==> src/rtl/fifo_pkg.sv <==
// Shared types and default widths for the FIFO burst reader.
// Latency: n/a (declarations only).
// Backpressure: n/a.
package fifo_pkg;

  localparam int DW_DEF = 16;
  localparam int LW_DEF = 8;

  typedef enum logic [1:0] {
    IDLE  = 2'd0,
    READ  = 2'd1,
    DRAIN = 2'd2,
    DONE  = 2'd3
  } state_t;

endpackage

==> src/rtl/fifo_reader_if.sv <==
// FIFO read port plus downstream valid/ready stream of the burst reader.
// Latency: n/a (wiring only).
// Backpressure: m_ready stalls the stream; fifo_empty stalls FIFO reads.
interface fifo_reader_if import fifo_pkg::*; #(
  parameter int DW = DW_DEF
);

  logic          fifo_empty;
  logic          fifo_rd_en;
  logic [DW-1:0] fifo_dout;
  logic          m_valid;
  logic          m_ready;
  logic [DW-1:0] m_data;

  // Reader side: consumes FIFO, produces the stream.
  modport master (
    input  fifo_empty, fifo_dout, m_ready,
    output fifo_rd_en, m_valid, m_data
  );

  // Environment side: owns the FIFO and the downstream sink.
  modport slave (
    output fifo_empty, fifo_dout, m_ready,
    input  fifo_rd_en, m_valid, m_data
  );

endinterface

==> src/rtl/fifo_skid2.sv <==
// Two-entry in-order skid buffer between FIFO read data and the stream.
// Latency: push visible at head one cycle later; pop frees an entry next cycle.
// Backpressure: push while full is dropped unless a pop happens in the same cycle.
module fifo_skid2 import fifo_pkg::*; #(
  parameter int DW = DW_DEF
) (
  input  logic          clk,
  input  logic          rst_n,
  input  logic          push,
  input  logic          pop,
  input  logic [DW-1:0] din,
  output logic [1:0]    occupancy,
  output logic [DW-1:0] head
);

  logic [DW-1:0] mem0;
  logic [DW-1:0] mem1;
  logic          wr_ptr;
  logic          rd_ptr;
  logic          pop_ok;
  logic          push_ok;

  // Guard against popping empty or overfilling; a simultaneous pop makes room.
  assign pop_ok  = pop && (occupancy != 2'd0);
  assign push_ok = push && ((occupancy != 2'd2) || pop_ok);
  assign head    = rd_ptr ? mem1 : mem0;

  // Storage, pointers and occupancy; same-cycle push+pop leaves occupancy alone.
  always_ff @(posedge clk or negedge rst_n) begin
    if (!rst_n) begin
      mem0      <= '0;
      mem1      <= '0;
      wr_ptr    <= 1'b0;
      rd_ptr    <= 1'b0;
      occupancy <= 2'd0;
    end else begin
      if (push_ok) begin
        if (wr_ptr) mem1 <= din;
        else        mem0 <= din;
        wr_ptr <= ~wr_ptr;
      end
      if (pop_ok) rd_ptr <= ~rd_ptr;
      case ({push_ok, pop_ok})
        2'b10:   occupancy <= occupancy + 2'd1;
        2'b01:   occupancy <= occupancy - 2'd1;
        default: occupancy <= occupancy;
      endcase
    end
  end

endmodule

==> src/rtl/fifo_reader.sv <==
// Reads a burst of len words from a FIFO and streams them out over valid/ready.
// Latency: first m_valid two cycles after the edge sampling start; then 1 word/cycle.
// Backpressure: m_ready low stalls output; reads throttle so at most 2 words are held.
module fifo_reader import fifo_pkg::*; #(
  parameter int DW = DW_DEF,
  parameter int LW = LW_DEF
) (
  input  logic          r_clk,
  input  logic          rrst_n,
  input  logic          start,
  input  logic [LW-1:0] len,
  fifo_reader_if.master bus,
  output logic          busy,
  output logic          done,
  output logic [LW-1:0] rd_count
);

  state_t        state;
  logic [LW-1:0] len_q;
  logic [LW-1:0] issued;
  logic          in_flight;
  logic [1:0]    occ;
  logic [DW-1:0] head;
  logic          xfer;
  logic          rd_en;
  logic [2:0]    eff_occ;

  assign xfer = bus.m_valid && bus.m_ready;

  // Words held after this edge: buffered plus in flight, minus one leaving now.
  // Counting the concurrent pop is what sustains one word per cycle.
  assign eff_occ = {1'b0, occ} + {2'b00, in_flight} - {2'b00, xfer};

  assign rd_en = (state == READ) && !bus.fifo_empty &&
                 (issued < len_q) && (eff_occ < 3'd2);

  assign bus.fifo_rd_en = rd_en;
  assign bus.m_valid    = (occ != 2'd0);
  assign bus.m_data     = head;

  fifo_skid2 #(.DW(DW)) u_skid (
    .clk       (r_clk),
    .rst_n     (rrst_n),
    .push      (in_flight),
    .pop       (xfer),
    .din       (bus.fifo_dout),
    .occupancy (occ),
    .head      (head)
  );

  // Burst FSM with its counters and registered busy/done outputs.
  always_ff @(posedge r_clk or negedge rrst_n) begin
    if (!rrst_n) begin
      state     <= IDLE;
      busy      <= 1'b0;
      done      <= 1'b0;
      len_q     <= '0;
      issued    <= '0;
      rd_count  <= '0;
      in_flight <= 1'b0;
    end else begin
      in_flight <= rd_en;
      // done trails the DONE state by one register stage.
      done      <= (state == DONE);
      if (rd_en) issued   <= issued + 1'b1;
      if (xfer)  rd_count <= rd_count + 1'b1;
      case (state)
        IDLE: begin
          if (start) begin
            len_q    <= len;
            issued   <= '0;
            rd_count <= '0;
            if (len == '0) begin
              state <= DONE;
              busy  <= 1'b0;
            end else begin
              state <= READ;
              busy  <= 1'b1;
            end
          end
        end
        READ: begin
          if (issued == len_q) state <= DRAIN;
        end
        DRAIN: begin
          if ((rd_count == len_q) && (occ == 2'd0)) begin
            state <= DONE;
            busy  <= 1'b0;
          end
        end
        DONE: begin
          state <= IDLE;
        end
        default: begin
          state <= IDLE;
          busy  <= 1'b0;
        end
      endcase
    end
  end

endmodule
==> src/flat_wrapper.sv <==
// flat-port wrapper written by rule: the top's interface ports become plain ports
module fifo_reader_flat import fifo_pkg::*;
#(
  parameter int DW = DW_DEF,
  parameter int LW = LW_DEF
)
  (r_clk, rrst_n, start, len, busy, done, rd_count, bus_fifo_empty, bus_fifo_dout, bus_m_ready, bus_fifo_rd_en, bus_m_valid, bus_m_data);
  fifo_reader_if #(.DW(DW)) bus_i ();
  input  logic r_clk;
  input  logic rrst_n;
  input  logic start;
  input  logic [LW-1:0] len;
  output logic busy;
  output logic done;
  output logic [LW-1:0] rd_count;
  input wire logic [$bits(bus_i.fifo_empty)-1:0] bus_fifo_empty;
  input wire logic [$bits(bus_i.fifo_dout)-1:0] bus_fifo_dout;
  input wire logic [$bits(bus_i.m_ready)-1:0] bus_m_ready;
  output wire logic [$bits(bus_i.fifo_rd_en)-1:0] bus_fifo_rd_en;
  output wire logic [$bits(bus_i.m_valid)-1:0] bus_m_valid;
  output wire logic [$bits(bus_i.m_data)-1:0] bus_m_data;
  assign bus_i.fifo_empty = bus_fifo_empty;
  assign bus_i.fifo_dout = bus_fifo_dout;
  assign bus_i.m_ready = bus_m_ready;
  assign bus_fifo_rd_en = bus_i.fifo_rd_en;
  assign bus_m_valid = bus_i.m_valid;
  assign bus_m_data = bus_i.m_data;
  fifo_reader #(.DW(DW), .LW(LW)) u_core (.r_clk(r_clk), .rrst_n(rrst_n), .start(start), .len(len), .bus(bus_i), .busy(busy), .done(done), .rd_count(rd_count));
endmodule
==> config.mk <==
export PLATFORM = ihp-sg13g2
export DESIGN_NAME = fifo_reader_flat
export DESIGN_NICKNAME = d
export VERILOG_FILES = /design/src/rtl/fifo_pkg.sv /design/src/rtl/fifo_reader_if.sv /design/src/rtl/fifo_skid2.sv /design/src/rtl/fifo_reader.sv /design/src/flat_wrapper.sv
export SDC_FILE = /design/constraint.sdc
export NUM_CORES = 1
export LEC_CHECK = 0
export BUFFER_PORTS_ARGS = -buffer_cell sg13g2_buf_1
export CORE_UTILIZATION = 51
export CTS_CLUSTER_DIAMETER = 80
export DETAILED_ROUTE_END_ITERATION = 10
export MAX_ROUTING_LAYER = Metal4
export PLACE_DENSITY = 0.78
export SYNTH_ARGS = -nofsm -noshare
export SYNTH_HDL_FRONTEND = slang
export SYNTH_SLANG_ARGS = --single-unit
export TNS_END_PERCENT = 30
==> constraint.sdc <==
create_clock -name r_clk -period 1.3 [get_ports r_clk]
set_input_delay 0.195 -clock r_clk [delete_from_list [all_inputs] [get_ports r_clk]]
set_output_delay 0.195 -clock r_clk [all_outputs]
set_load 0.02 [all_outputs]
==> results of run 1 <==
==> report_power, final <==
| part | switching, uW | internal, uW | total (uW) |
|---|---|---|---|
| combinational | 1150 | 1350 | 2500 |
| sequential | 340 | 3810 | 4150 |
| clock | 573 | 960 | 1530 |
| total | 2060 | 6120 | 8180 |
==> worst max path at each step <==
stage	startpoint	endpoint	slack [ps]	depth (start not counted)
after floorplan	u_core.in_flight	u_core.issued[6]	30	6
after global placement	bus_m_ready	u_core.issued[6]	20	7
after detailed placement	bus_m_ready	u_core.issued[6]	-120	7
after CTS	u_core.len_q[5]	bus_fifo_rd_en	-130	6
after global routing	u_core.in_flight	u_core.issued[4]	-300	10
final	u_core.in_flight	u_core.issued[4]	-220	10
==> metal layers <==
| layer | GRT usage (%) | vias to the layer above | part of all wire (%) |
|---|---|---|---|
| Metal2 | 20.3 | 1131 | 54 |
| Metal1 | - | 1321 | - |
| Metal3 | 11.8 | 64 | 43 |
| Metal4 | 0.211 | 0 | 3.3 |
| Metal5 | - | - | 0 |
==> state kept, by name, summed over array words and instances, names as in the netlist <==
signal,cells
u_core.len_q,8
u_core.done,1
u_core.u_skid.mem0,16
u_core.issued,8
u_core.u_skid.occupancy,2
u_core.u_skid.wr_ptr,1
u_core.state,2
u_core.rd_count,8
u_core.in_flight,1
u_core.u_skid.rd_ptr,1
u_core.busy,1
u_core.u_skid.mem1,16
==> stage by stage <==
step	instance area [um2]	worst slack (ps)	cells	power (uW)	TNS [ps]
5_1_grt	7280	-297	431	8620	-1730
6_report	7280	-224	431	8180	-1140
2_1_floorplan	5740	28.8	278	5680	0
4_1_cts	7200	-129	429	8150	-389
3_3_place_gp	6490	23.7	374	6340	0
3_5_place_dp	6490	-119	374	6420	-278
==> worst max-delay path: cells and delay by family, from the launching register on <==
| family | cells | cell delay, ps |
|---|---|---|
| AND/OR/NAND/NOR | 3 | 440 |
| flip-flops | 1 | 180 |
| AO/OA/AOI/OAI | 3 | 430 |
| buffers and inverters | 4 | 350 |
==> cell families after synthesis <==
kind of cell,after synthesis,share of synthesized area (%)
simple gates,87,14.0
flops,65,55.4
mux,58,18.3
compound gates,27,4.86
xor+xnor,21,5.31
buf+inv,20,2.12
==> cell usage in the layout (no fill, tap or decap), types with 2 or more instances in the layout <==
cell type | Yosys | routed
nand2b_1 | 12 | 12
inv_1 | 13 | 27
buf_1 | 7 | 107
xnor2_1 | 9 | 9
nor3_1 | 2 | 2
a21o_1 | 4 | 4
dfrbpq_2 | 0 | 12
nor2_2 | 2 | 2
xor2_1 | 12 | 12
or2_1 | 3 | 3
dfrbpq_1 | 65 | 53
buf_4 | 0 | 3
nor4_2 | 0 | 2
nand4_1 | 5 | 5
mux2_1 | 58 | 58
a221oi_1 | 3 | 3
nand3b_1 | 3 | 3
nand3_1 | 10 | 10
and2_2 | 0 | 2
and2_1 | 5 | 3
buf_8 | 0 | 21
nor2b_1 | 3 | 3
a21oi_1 | 6 | 4
and4_1 | 2 | 2
nor4_1 | 5 | 3
nand2_1 | 12 | 11
nor2_1 | 18 | 18
a21oi_2 | 0 | 2
a22oi_1 | 2 | 2
buf_2 | 0 | 14
o21ai_1 | 12 | 12
==> cell type report <==
| class | instances | area share, % |
|---|---|---|
| inverter | 13 | 0.997 |
| sequential | 65 | 44.0 |
| multi-input combinational | 193 | 34.0 |
| clock buffer | 17 | 5.38 |
| timing repair buffer | 128 | 14.4 |
| clock inverter | 15 | 1.12 |
==> what timing repair did <==
action	CTS	global route
gates resized for setup	19	15
cloned	0	0
endpoints found under the setup margin	10	26
pin swaps	9	12
setup buffers	24	9
==> flow_summary.json, run 1 <==
{
  "wl_metal3_um": 4620,
  "crit_slowest_cell": "a221oi_1",
  "finalCritPeriodShare_pct": 117,
  "crit_required_ps": 1510,
  "grt_setup_unrepaired": "yes",
  "vias_per_cell": 5.84,
  "cp_common_cell": "buf_2",
  "fp.dieW_um": 141,
  "worstHoldPathType": "in -> reg",
  "gr-total-overflow": 0,
  "r2r_start": "u_core.in_flight",
  "maxSlewViolCount": 0,
  "area_growth_syn_to_layout_pct": 26.8,
  "final_core_util_pct": 67.6,
  "peakVddDrop_v": 0.0151,
  "multiInputGateArea_um2": 2480,
  "whs_ps": 33.3,
  "clockRootBuffer": "buf_4",
  "cts.clk_slew.worst_paths_ps": 30,
  "min_period_ps": 1520,
  "die_height_um": 141,
  "yosysWarnings": 1,
  "drtIter0Drc": 189,
  "hold_viol_final": 0,
  "ant_nets": 0,
  "worstPathMaxFanout": 3,
  "clock_skew_ps": 4.13,
  "worstHoldStart": "len[4]",
  "grt_first_pass_wirelength_um": 17200,
  "synth_ff_type": "dfrbpq_1",
  "firstDrtPassIters": 4,
  "drc": 0,
  "synth_cell_types": 29,
  "syn-num-nets": 307,
  "powerDensity_nw_per_um2": 1120,
  "wl_per_cell_um": 25.0,
  "hold_buffers": 0,
  "layout-drive-gt1-share_pct": 14.4,
  "netlist.area_leader.share_pct": 55.4,
  "r2r_slack_ps": -220,
  "postSynthAreaPerCell_um2": 20.7,
  "port_buffers": 56,
  "rows": 27,
  "seq_area_um2": 3210,
  "cts_tree": "done",
  "hold_depth": 3,
  "drv_fanout": 1,
  "core_um2": 10800,
  "grt_usage_pct": 10.9,
  "violations": "max-fanout violations, negative setup slack",
  "fin_ws_ps": -224,
  "wl_metal2_um": 5780,
  "ys_top_cells_by_area": "dfrbpq_1 (55%), mux2_1 (18%), xor2_1 (3.0%), nor2_1 (2.3%), xnor2_1 (2.3%)",
  "status": "complete, but fails checks",
  "max_slew_margin_pct": 90.9,
  "r2r_end": "u_core.issued[4]",
  "fin_nets": 447,
  "wl_metal4_um": 356,
  "setup_violations": 9,
  "path_class": "reg -> reg",
  "max_cap_violations": 0,
  "htreeDepth": 4,
  "crit_chain": "nand2b_2, a21o_1, buf_1, buf_2, a221oi_1, nand4_1, buf_2, buf_2, or3_2, a21oi_2",
  "tap_cells": 0,
  "grt_max_degree": 17,
  "grt_antenna_before_repair": 0,
  "ys_seq_area_share_pct": 55.4,
  "hold_end": "u_core.len_q[4]",
  "fill_cells": 468,
  "synth_commonest_cells": "dfrbpq_1 (65), mux2_1 (58), nor2_1 (18)",
  "fmax_mhz": 656,
  "clockBufferDepth": 2,
  "start_kind": "flop",
  "tightestPinTransition_ps": 229,
  "synth_area_leader_cell": "dfrbpq_1",
  "io-pin-count": 57,
  "hpwl_um": 8070,
  "die-area_um2": 19900,
  "via_count": 2516,
  "clk_latency_ps": 330,
  "r2r_cells": 10,
  "grt_pass1_vias": 2654,
  "initial_core_util_pct": 53.3,
  "cts.sinks": 65,
  "synth_cells": 278,
  "arrival_ps": 1730,
  "gp_congestion": 0.658,
  "slowest_delay_ps": 220,
  "synth_area_um2": 5740,
  "antennaDiodeCount": 0,
  "p_leak_uw": 0.276,
  "finalWirelength_um": 10800,
  "yosysMostFrequentCell": "dfrbpq_1",
  "cts_made_buffers": 17,
  "synth_seq_cells": 65,
  "endpoint_kind": "flop"
}
Power figures use the tool's default switching activity.
==> run 2: changes to the inputs <==
--- a/config.mk
+++ b/config.mk
@@ -11,2 +11,3 @@
 export DETAILED_ROUTE_END_ITERATION = 10
+export GPL_ROUTABILITY_DRIVEN = 0
 export MAX_ROUTING_LAYER = Metal4
--- a/constraint.sdc
+++ b/constraint.sdc
@@ -3,2 +3,2 @@
 set_output_delay 0.195 -clock r_clk [all_outputs]
-set_load 0.02 [all_outputs]
+set_load 0.01 [all_outputs]
==> run 2 against run 1 <==
  * The flow still finishes with violations (max-fanout violations, negative setup slack)
  * Cell count is 0.46% higher
  * Design area is 0.60% higher
  * Routed wire length is 1.7% higher
  * Hold slack better by 2.5 ps
  * Maximum frequency is 4.8% higher
  * Utilization is 0.40 points higher
  * Sequential power hardly changed
  * Sequential share of layout area is 0.26 points lower
  * Via count is 0.28% lower
  * Die area stayed put
  * Combinational power is 6% lower
  * Worst setup slack better by 70 ps
  * Critical path type unchanged
  * Largest power group unchanged
  * Highest routed layer unchanged
==> flow_summary.json, run 2 (synthesis results as in run 1) <==
{
  "status": "complete, but fails checks",
  "violations": "max-fanout violations, negative setup slack",
  "wl_metal3_um": 4690,
  "p_sw_uw": 1920,
  "powerDensity_nw_per_um2": 1100,
  "core_um2": 10800,
  "tap_cells": 0,
  "ant_nets": 0,
  "grt_setup_unrepaired": "yes",
  "fin_area_um2": 7320,
  "worstPathMaxFanout": 3,
  "setup_tns_ps": -647,
  "clock_skew_ps": 7.20,
  "peakVddDrop_v": 0.0107,
  "dp.cells": 368,
  "grt_pass1_vias": 2698,
  "grt_usage_pct": 10.8,
  "dpl_cell_area_um2": 6470,
  "switching_share_pct": 23.9,
  "htreeDepth": 4,
  "setup_violations": 9,
  "layout-drive-gt1-share_pct": 14.3,
  "endpoint_kind": "flop",
  "drv_fanout": 1,
  "grt_antenna_before_repair": 0,
  "internal_power_uw": 6120,
  "crit_slowest_cell": "dfrbpq_1",
  "final_cells": 433,
  "p_leak_uw": 0.265,
  "grt_max_degree": 17,
  "max_cap_violations": 0,
  "rows": 27,
  "fin_ws_ps": -154,
  "layout_commonest_cell": "buf_1",
  "finalWirelength_um": 10900,
  "pwr-share-seq_pct": 51.7,
  "clockRootBuffer": "buf_4",
  "cp_top_family": "buffers and inverters",
  "worstHoldPathType": "in -> reg",
  "gr-total-overflow": 0,
  "crit_buf_inv": 8,
  "tightestPinTransition_ps": 226,
  "hpwl_um": 7820,
  "die_height_um": 141,
  "final_cell_mix": "buf_1 (109), mux2_1 (58), dfrbpq_1 (53)",
  "fmax_mhz": 688,
  "io-pin-count": 57,
  "vias_per_cell": 5.79,
  "maxSlewViolCount": 0,
  "combPwrFrac_pct": 29.1,
  "top_regs": "u_core.u_skid.mem0 (16), u_core.u_skid.mem1 (16)",
  "cp_common_cell": "buf_1",
  "wl_metal2_um": 5810,
  "hold_viol_final": 0,
  "via_count": 2509,
  "clockBufferDepth": 2,
  "slowest_delay_ps": 200,
  "crit_required_ps": 1520,
  "die-area_um2": 19900,
  "cts_tree": "done",
  "initial_core_util_pct": 53.3,
  "cts.sinks": 65,
  "finalCritPeriodShare_pct": 112,
  "start_kind": "flop",
  "drtIter0Drc": 98,
  "fp.dieW_um": 141,
  "fin_nets": 449,
  "port_buffers": 56,
  "clk_latency_ps": 340,
  "grt_first_pass_wirelength_um": 17100,
  "crit_chain": "nand2b_2, nand3_1, buf_1, buf_1, buf_1, buf_1, buf_1, buf_1, buf_1, buf_1, or4_1, a21oi_2, mux2_1",
  "drc": 0,
  "antennaDiodeCount": 0,
  "path_class": "reg -> reg",
  "fin_total_pwr_uw": 8040,
  "wl_metal4_um": 446,
  "max_slew_margin_pct": 91.0,
  "clock_power_share_pct": 19.3,
  "wl_per_cell_um": 25.3,
  "min_period_ps": 1450,
  "firstDrtPassIters": 4,
  "area_growth_syn_to_layout_pct": 27.5,
  "cts_made_buffers": 17,
  "final_core_util_pct": 68.0,
  "cts.clk_slew.worst_paths_ps": 30,
  "arrival_ps": 1670
}
==> run 2: changes by cell type in the layout (fill, tap and decap cells not counted), sizes merged <==
cell         delta
buf             +1
dlygate4sd3     +1
==> run 2: worst paths after layout <==
kind                            cells past startpoint                  to             from  slack, ps
min in group asynchronous                           1    u_core.issued[0]           rrst_n        210
worst max-delay path                               13     u_core.state[1]  u_core.len_q[6]       -150
worst max register to register                     13     u_core.state[1]  u_core.len_q[6]       -150
max in group asynchronous                           3  u_core.rd_count[6]           rrst_n        730
worst min register to register                      1         u_core.busy      u_core.busy        310
worst min-delay path                                3     u_core.len_q[5]           len[5]         40
==> run 2: tightest hold or removal path, delay by kind of cell <==
kind | cells | cell delay, ps
buffers and inverters | 1 | 60
AND/OR/NAND/NOR | 1 | 40
AO/OA/AOI/OAI | 1 | 40
==> run 2: repair_timing <==
action / CTS / global route
pin swaps: 13 / 11
hold buffers: 0 / 1
setup buffers: 26 / 13
setup endpoints to repair: 7 / 23
endpoints found under the hold margin: 0 / 1
gates resized for setup: 19 / 12
==> run 2: power groups by stage <==
| stage | Clock, uW | Combinational (uW) | Sequential [uW] |
|---|---|---|---|
| floorplan | 0 | 1440 | 4080 |
| global placement | 0 | 2030 | 4140 |
| detailed placement | 0 | 2080 | 4170 |
| CTS | 1570 | 2300 | 4150 |
| global route | 1680 | 2560 | 4230 |
| finish | 1550 | 2340 | 4150 |
==> run 2: stage by stage <==
step / hold slack, ps / worst slack (ps)
2_1_floorplan: 281 / 28.8
3_3_place_gp: 293 / 10.1
3_5_place_dp: 304 / -48.5
4_1_cts: 17.1 / -121
5_1_grt: 13.4 / -249
6_report: 35.8 / -154
==> run 2: routing by layer <==
layer | vias up | part of all wire [%] | global-route usage, %
Metal4 | 0 | 4.1 | 0.421
Metal3 | 78 | 43 | 12.2
Metal1 | 1327 | - | -
Metal2 | 1104 | 53 | 19.3
Metal5 | - | 0 | -
==> run 2: layout make-up <==
cell class                      instances  area (um2)
Inverter                               13        70.8
Timing Repair Buffer                  130        1080
Fill cell                             507        3450
Clock inverter                         15        81.6
Multi-Input combinational cell        193        2490
Clock buffer                           17         392
Sequential cell                        65        3210
==> run 3: changes to the inputs <==
SKIP_LAST_GASP = 1   (was unset)
==> run 3 against run 2 <==
  * The run still ends with max-fanout violations, negative setup slack unresolved
  * Non-clock buffer count down 4
  * Maximum frequency down 1.8%
  * Sequential cell count stayed put
  * Combinational power about the same
  * Count of clock-buffer cells in the layout unchanged
  * Clock skew is essentially flat
  * Design area down 0.59%
  * Via count grew 0.72%
  * Register-to-register slack improved by 60 ps
  * Critical path type is now reg -> out
==> flow_summary.json, run 3 (synthesis results as in run 1) <==
{
  "cts.clk_slew.worst_paths_ps": 30,
  "wl_per_cell_um": 25.6,
  "cts_tree": "done",
  "finalCritPeriodShare_pct": 114,
  "drc": 0,
  "gr-total-overflow": 0,
  "area_growth_syn_to_layout_pct": 26.8,
  "clockBufferDepth": 2,
  "worstHoldPathType": "in -> reg",
  "powerDensity_nw_per_um2": 1100,
  "start_kind": "flop",
  "violations": "max-fanout violations, negative setup slack",
  "min_period_ps": 1480,
  "finalWirelength_um": 11000,
  "endpoint_kind": "output port",
  "hold_viol_final": 0,
  "io-pin-count": 57,
  "firstDrtPassIters": 4,
  "arrival_ps": 1290,
  "via_count": 2527,
  "fp.dieW_um": 141,
  "fin_nets": 445,
  "peakVddDrop_v": 0.0109,
  "drtIter0Drc": 124,
  "clock_skew_ps": 7.40,
  "drv_fanout": 1,
  "setup_violations": 9,
  "clk_latency_ps": 330,
  "max_slew_margin_pct": 90.9,
  "port_buffers": 56,
  "maxSlewViolCount": 0,
  "dp.cells": 368,
  "layout-drive-gt1-share_pct": 13.8,
  "crit_required_ps": 1110,
  "fmax_mhz": 675,
  "htreeDepth": 4,
  "tap_cells": 0,
  "die-area_um2": 19900,
  "grt_antenna_before_repair": 0,
  "p_leak_uw": 0.266,
  "ant_nets": 0,
  "whs_ps": 37.8,
  "fin_ws_ps": -181,
  "top_regs": "u_core.u_skid.mem0 (16), u_core.u_skid.mem1 (16)",
  "grt_max_degree": 17,
  "grt_usage_pct": 10.8,
  "tightestPinTransition_ps": 228,
  "max_cap_violations": 0,
  "hpwl_um": 7820,
  "grt_pass1_vias": 2687,
  "vias_per_cell": 5.89,
  "initial_core_util_pct": 53.3,
  "grt_first_pass_wirelength_um": 17000,
  "worstPathMaxFanout": 4,
  "grt_setup_unrepaired": "yes",
  "path_class": "reg -> out",
  "cts_made_buffers": 17,
  "rows": 27,
  "final_cells": 429,
  "final_core_util_pct": 67.6,
  "r2r_slack_ps": -90,
  "core_um2": 10800,
  "die_height_um": 141,
  "cts.sinks": 65,
  "layout_commonest_cell": "buf_1",
  "final_cell_mix": "buf_1 (105), mux2_1 (58), dfrbpq_1 (54)",
  "clockRootBuffer": "buf_4",
  "antennaDiodeCount": 0,
  "status": "complete, but fails checks"
}
==> run 3: changes by cell type in the layout (fill, tap and decap cells not counted) <==
cell,previous run,this run
buf_1,109,105
buf_2,11,12
buf_4,5,4
dfrbpq_1,53,54
dfrbpq_2,12,11
nand2_1,10,12
nand2_2,2,0
==> run 3: cell type report <==
cell class | instances | area [um2]
Clock buffer | 17 | 392
Timing Repair Buffer | 126 | 1050
Fill cell | 514 | 3500
Clock inverter | 15 | 81.6
Multi-Input combinational cell | 193 | 2480
Inverter | 13 | 70.8
Sequential cell | 65 | 3200
==> run 3: worst max-delay path: stages (launching register included) <==
cell and delay, ps:
dfrbpq_2 200, nand2b_2 100, and4_1 140, nand3_1 120, a221oi_1 180, buf_2 140, buf_8 80
==> run 3: routing by layer <==
metal / global-route usage, % / vias up / wire length (um)
Metal2: 19.3 / 1124 / 5670
Metal4: 0.421 / 0 / 696
Metal5: - / - / 0
Metal1: - / 1316 / -
Metal3: 12.1 / 87 / 4590
==> run 3: per-stage QoR <==
| stage | total power (uW) | cell area [um2] | TNS, ps | setup slack [ps] |
|---|---|---|---|---|
| finish | 8010 | 7280 | -618 | -181 |
| floorplan | 5520 | 5740 | 0 | 28.8 |
| detailed placement | 6250 | 6470 | -72.4 | -48.5 |
| CTS | 8010 | 7190 | -595 | -121 |
| global placement | 6170 | 6470 | 0 | 10.1 |
| global route | 8430 | 7280 | -1580 | -294 |
==> run 3: worst paths after layout <==
path / startpoint / end / cells past startpoint
worst min-delay path: len[5] / u_core.len_q[5] / 3
worst max register to register: u_core.in_flight / u_core.issued[5] / 7
min in group asynchronous: rrst_n / u_core.issued[0] / 1
max in group asynchronous: rrst_n / u_core.rd_count[1] / 3
worst max-delay path: u_core.len_q[5] / bus_fifo_rd_en / 6
worst min register to register: u_core.busy / u_core.busy / 1
==> run 3: power breakdown <==
part	internal, uW	switching, uW	total [uW]
registers	3810	338	4150
logic	1320	989	2310
clock network	961	587	1550
==> run 3: timing repair <==
item	4_1_cts	5_1_grt
cloned	0	0
resized for setup	17	10
pin swaps	5	13
endpoints found under the hold margin	0	1
endpoints found under the setup margin	7	23
hold buffers	0	1
setup buffers	26	12
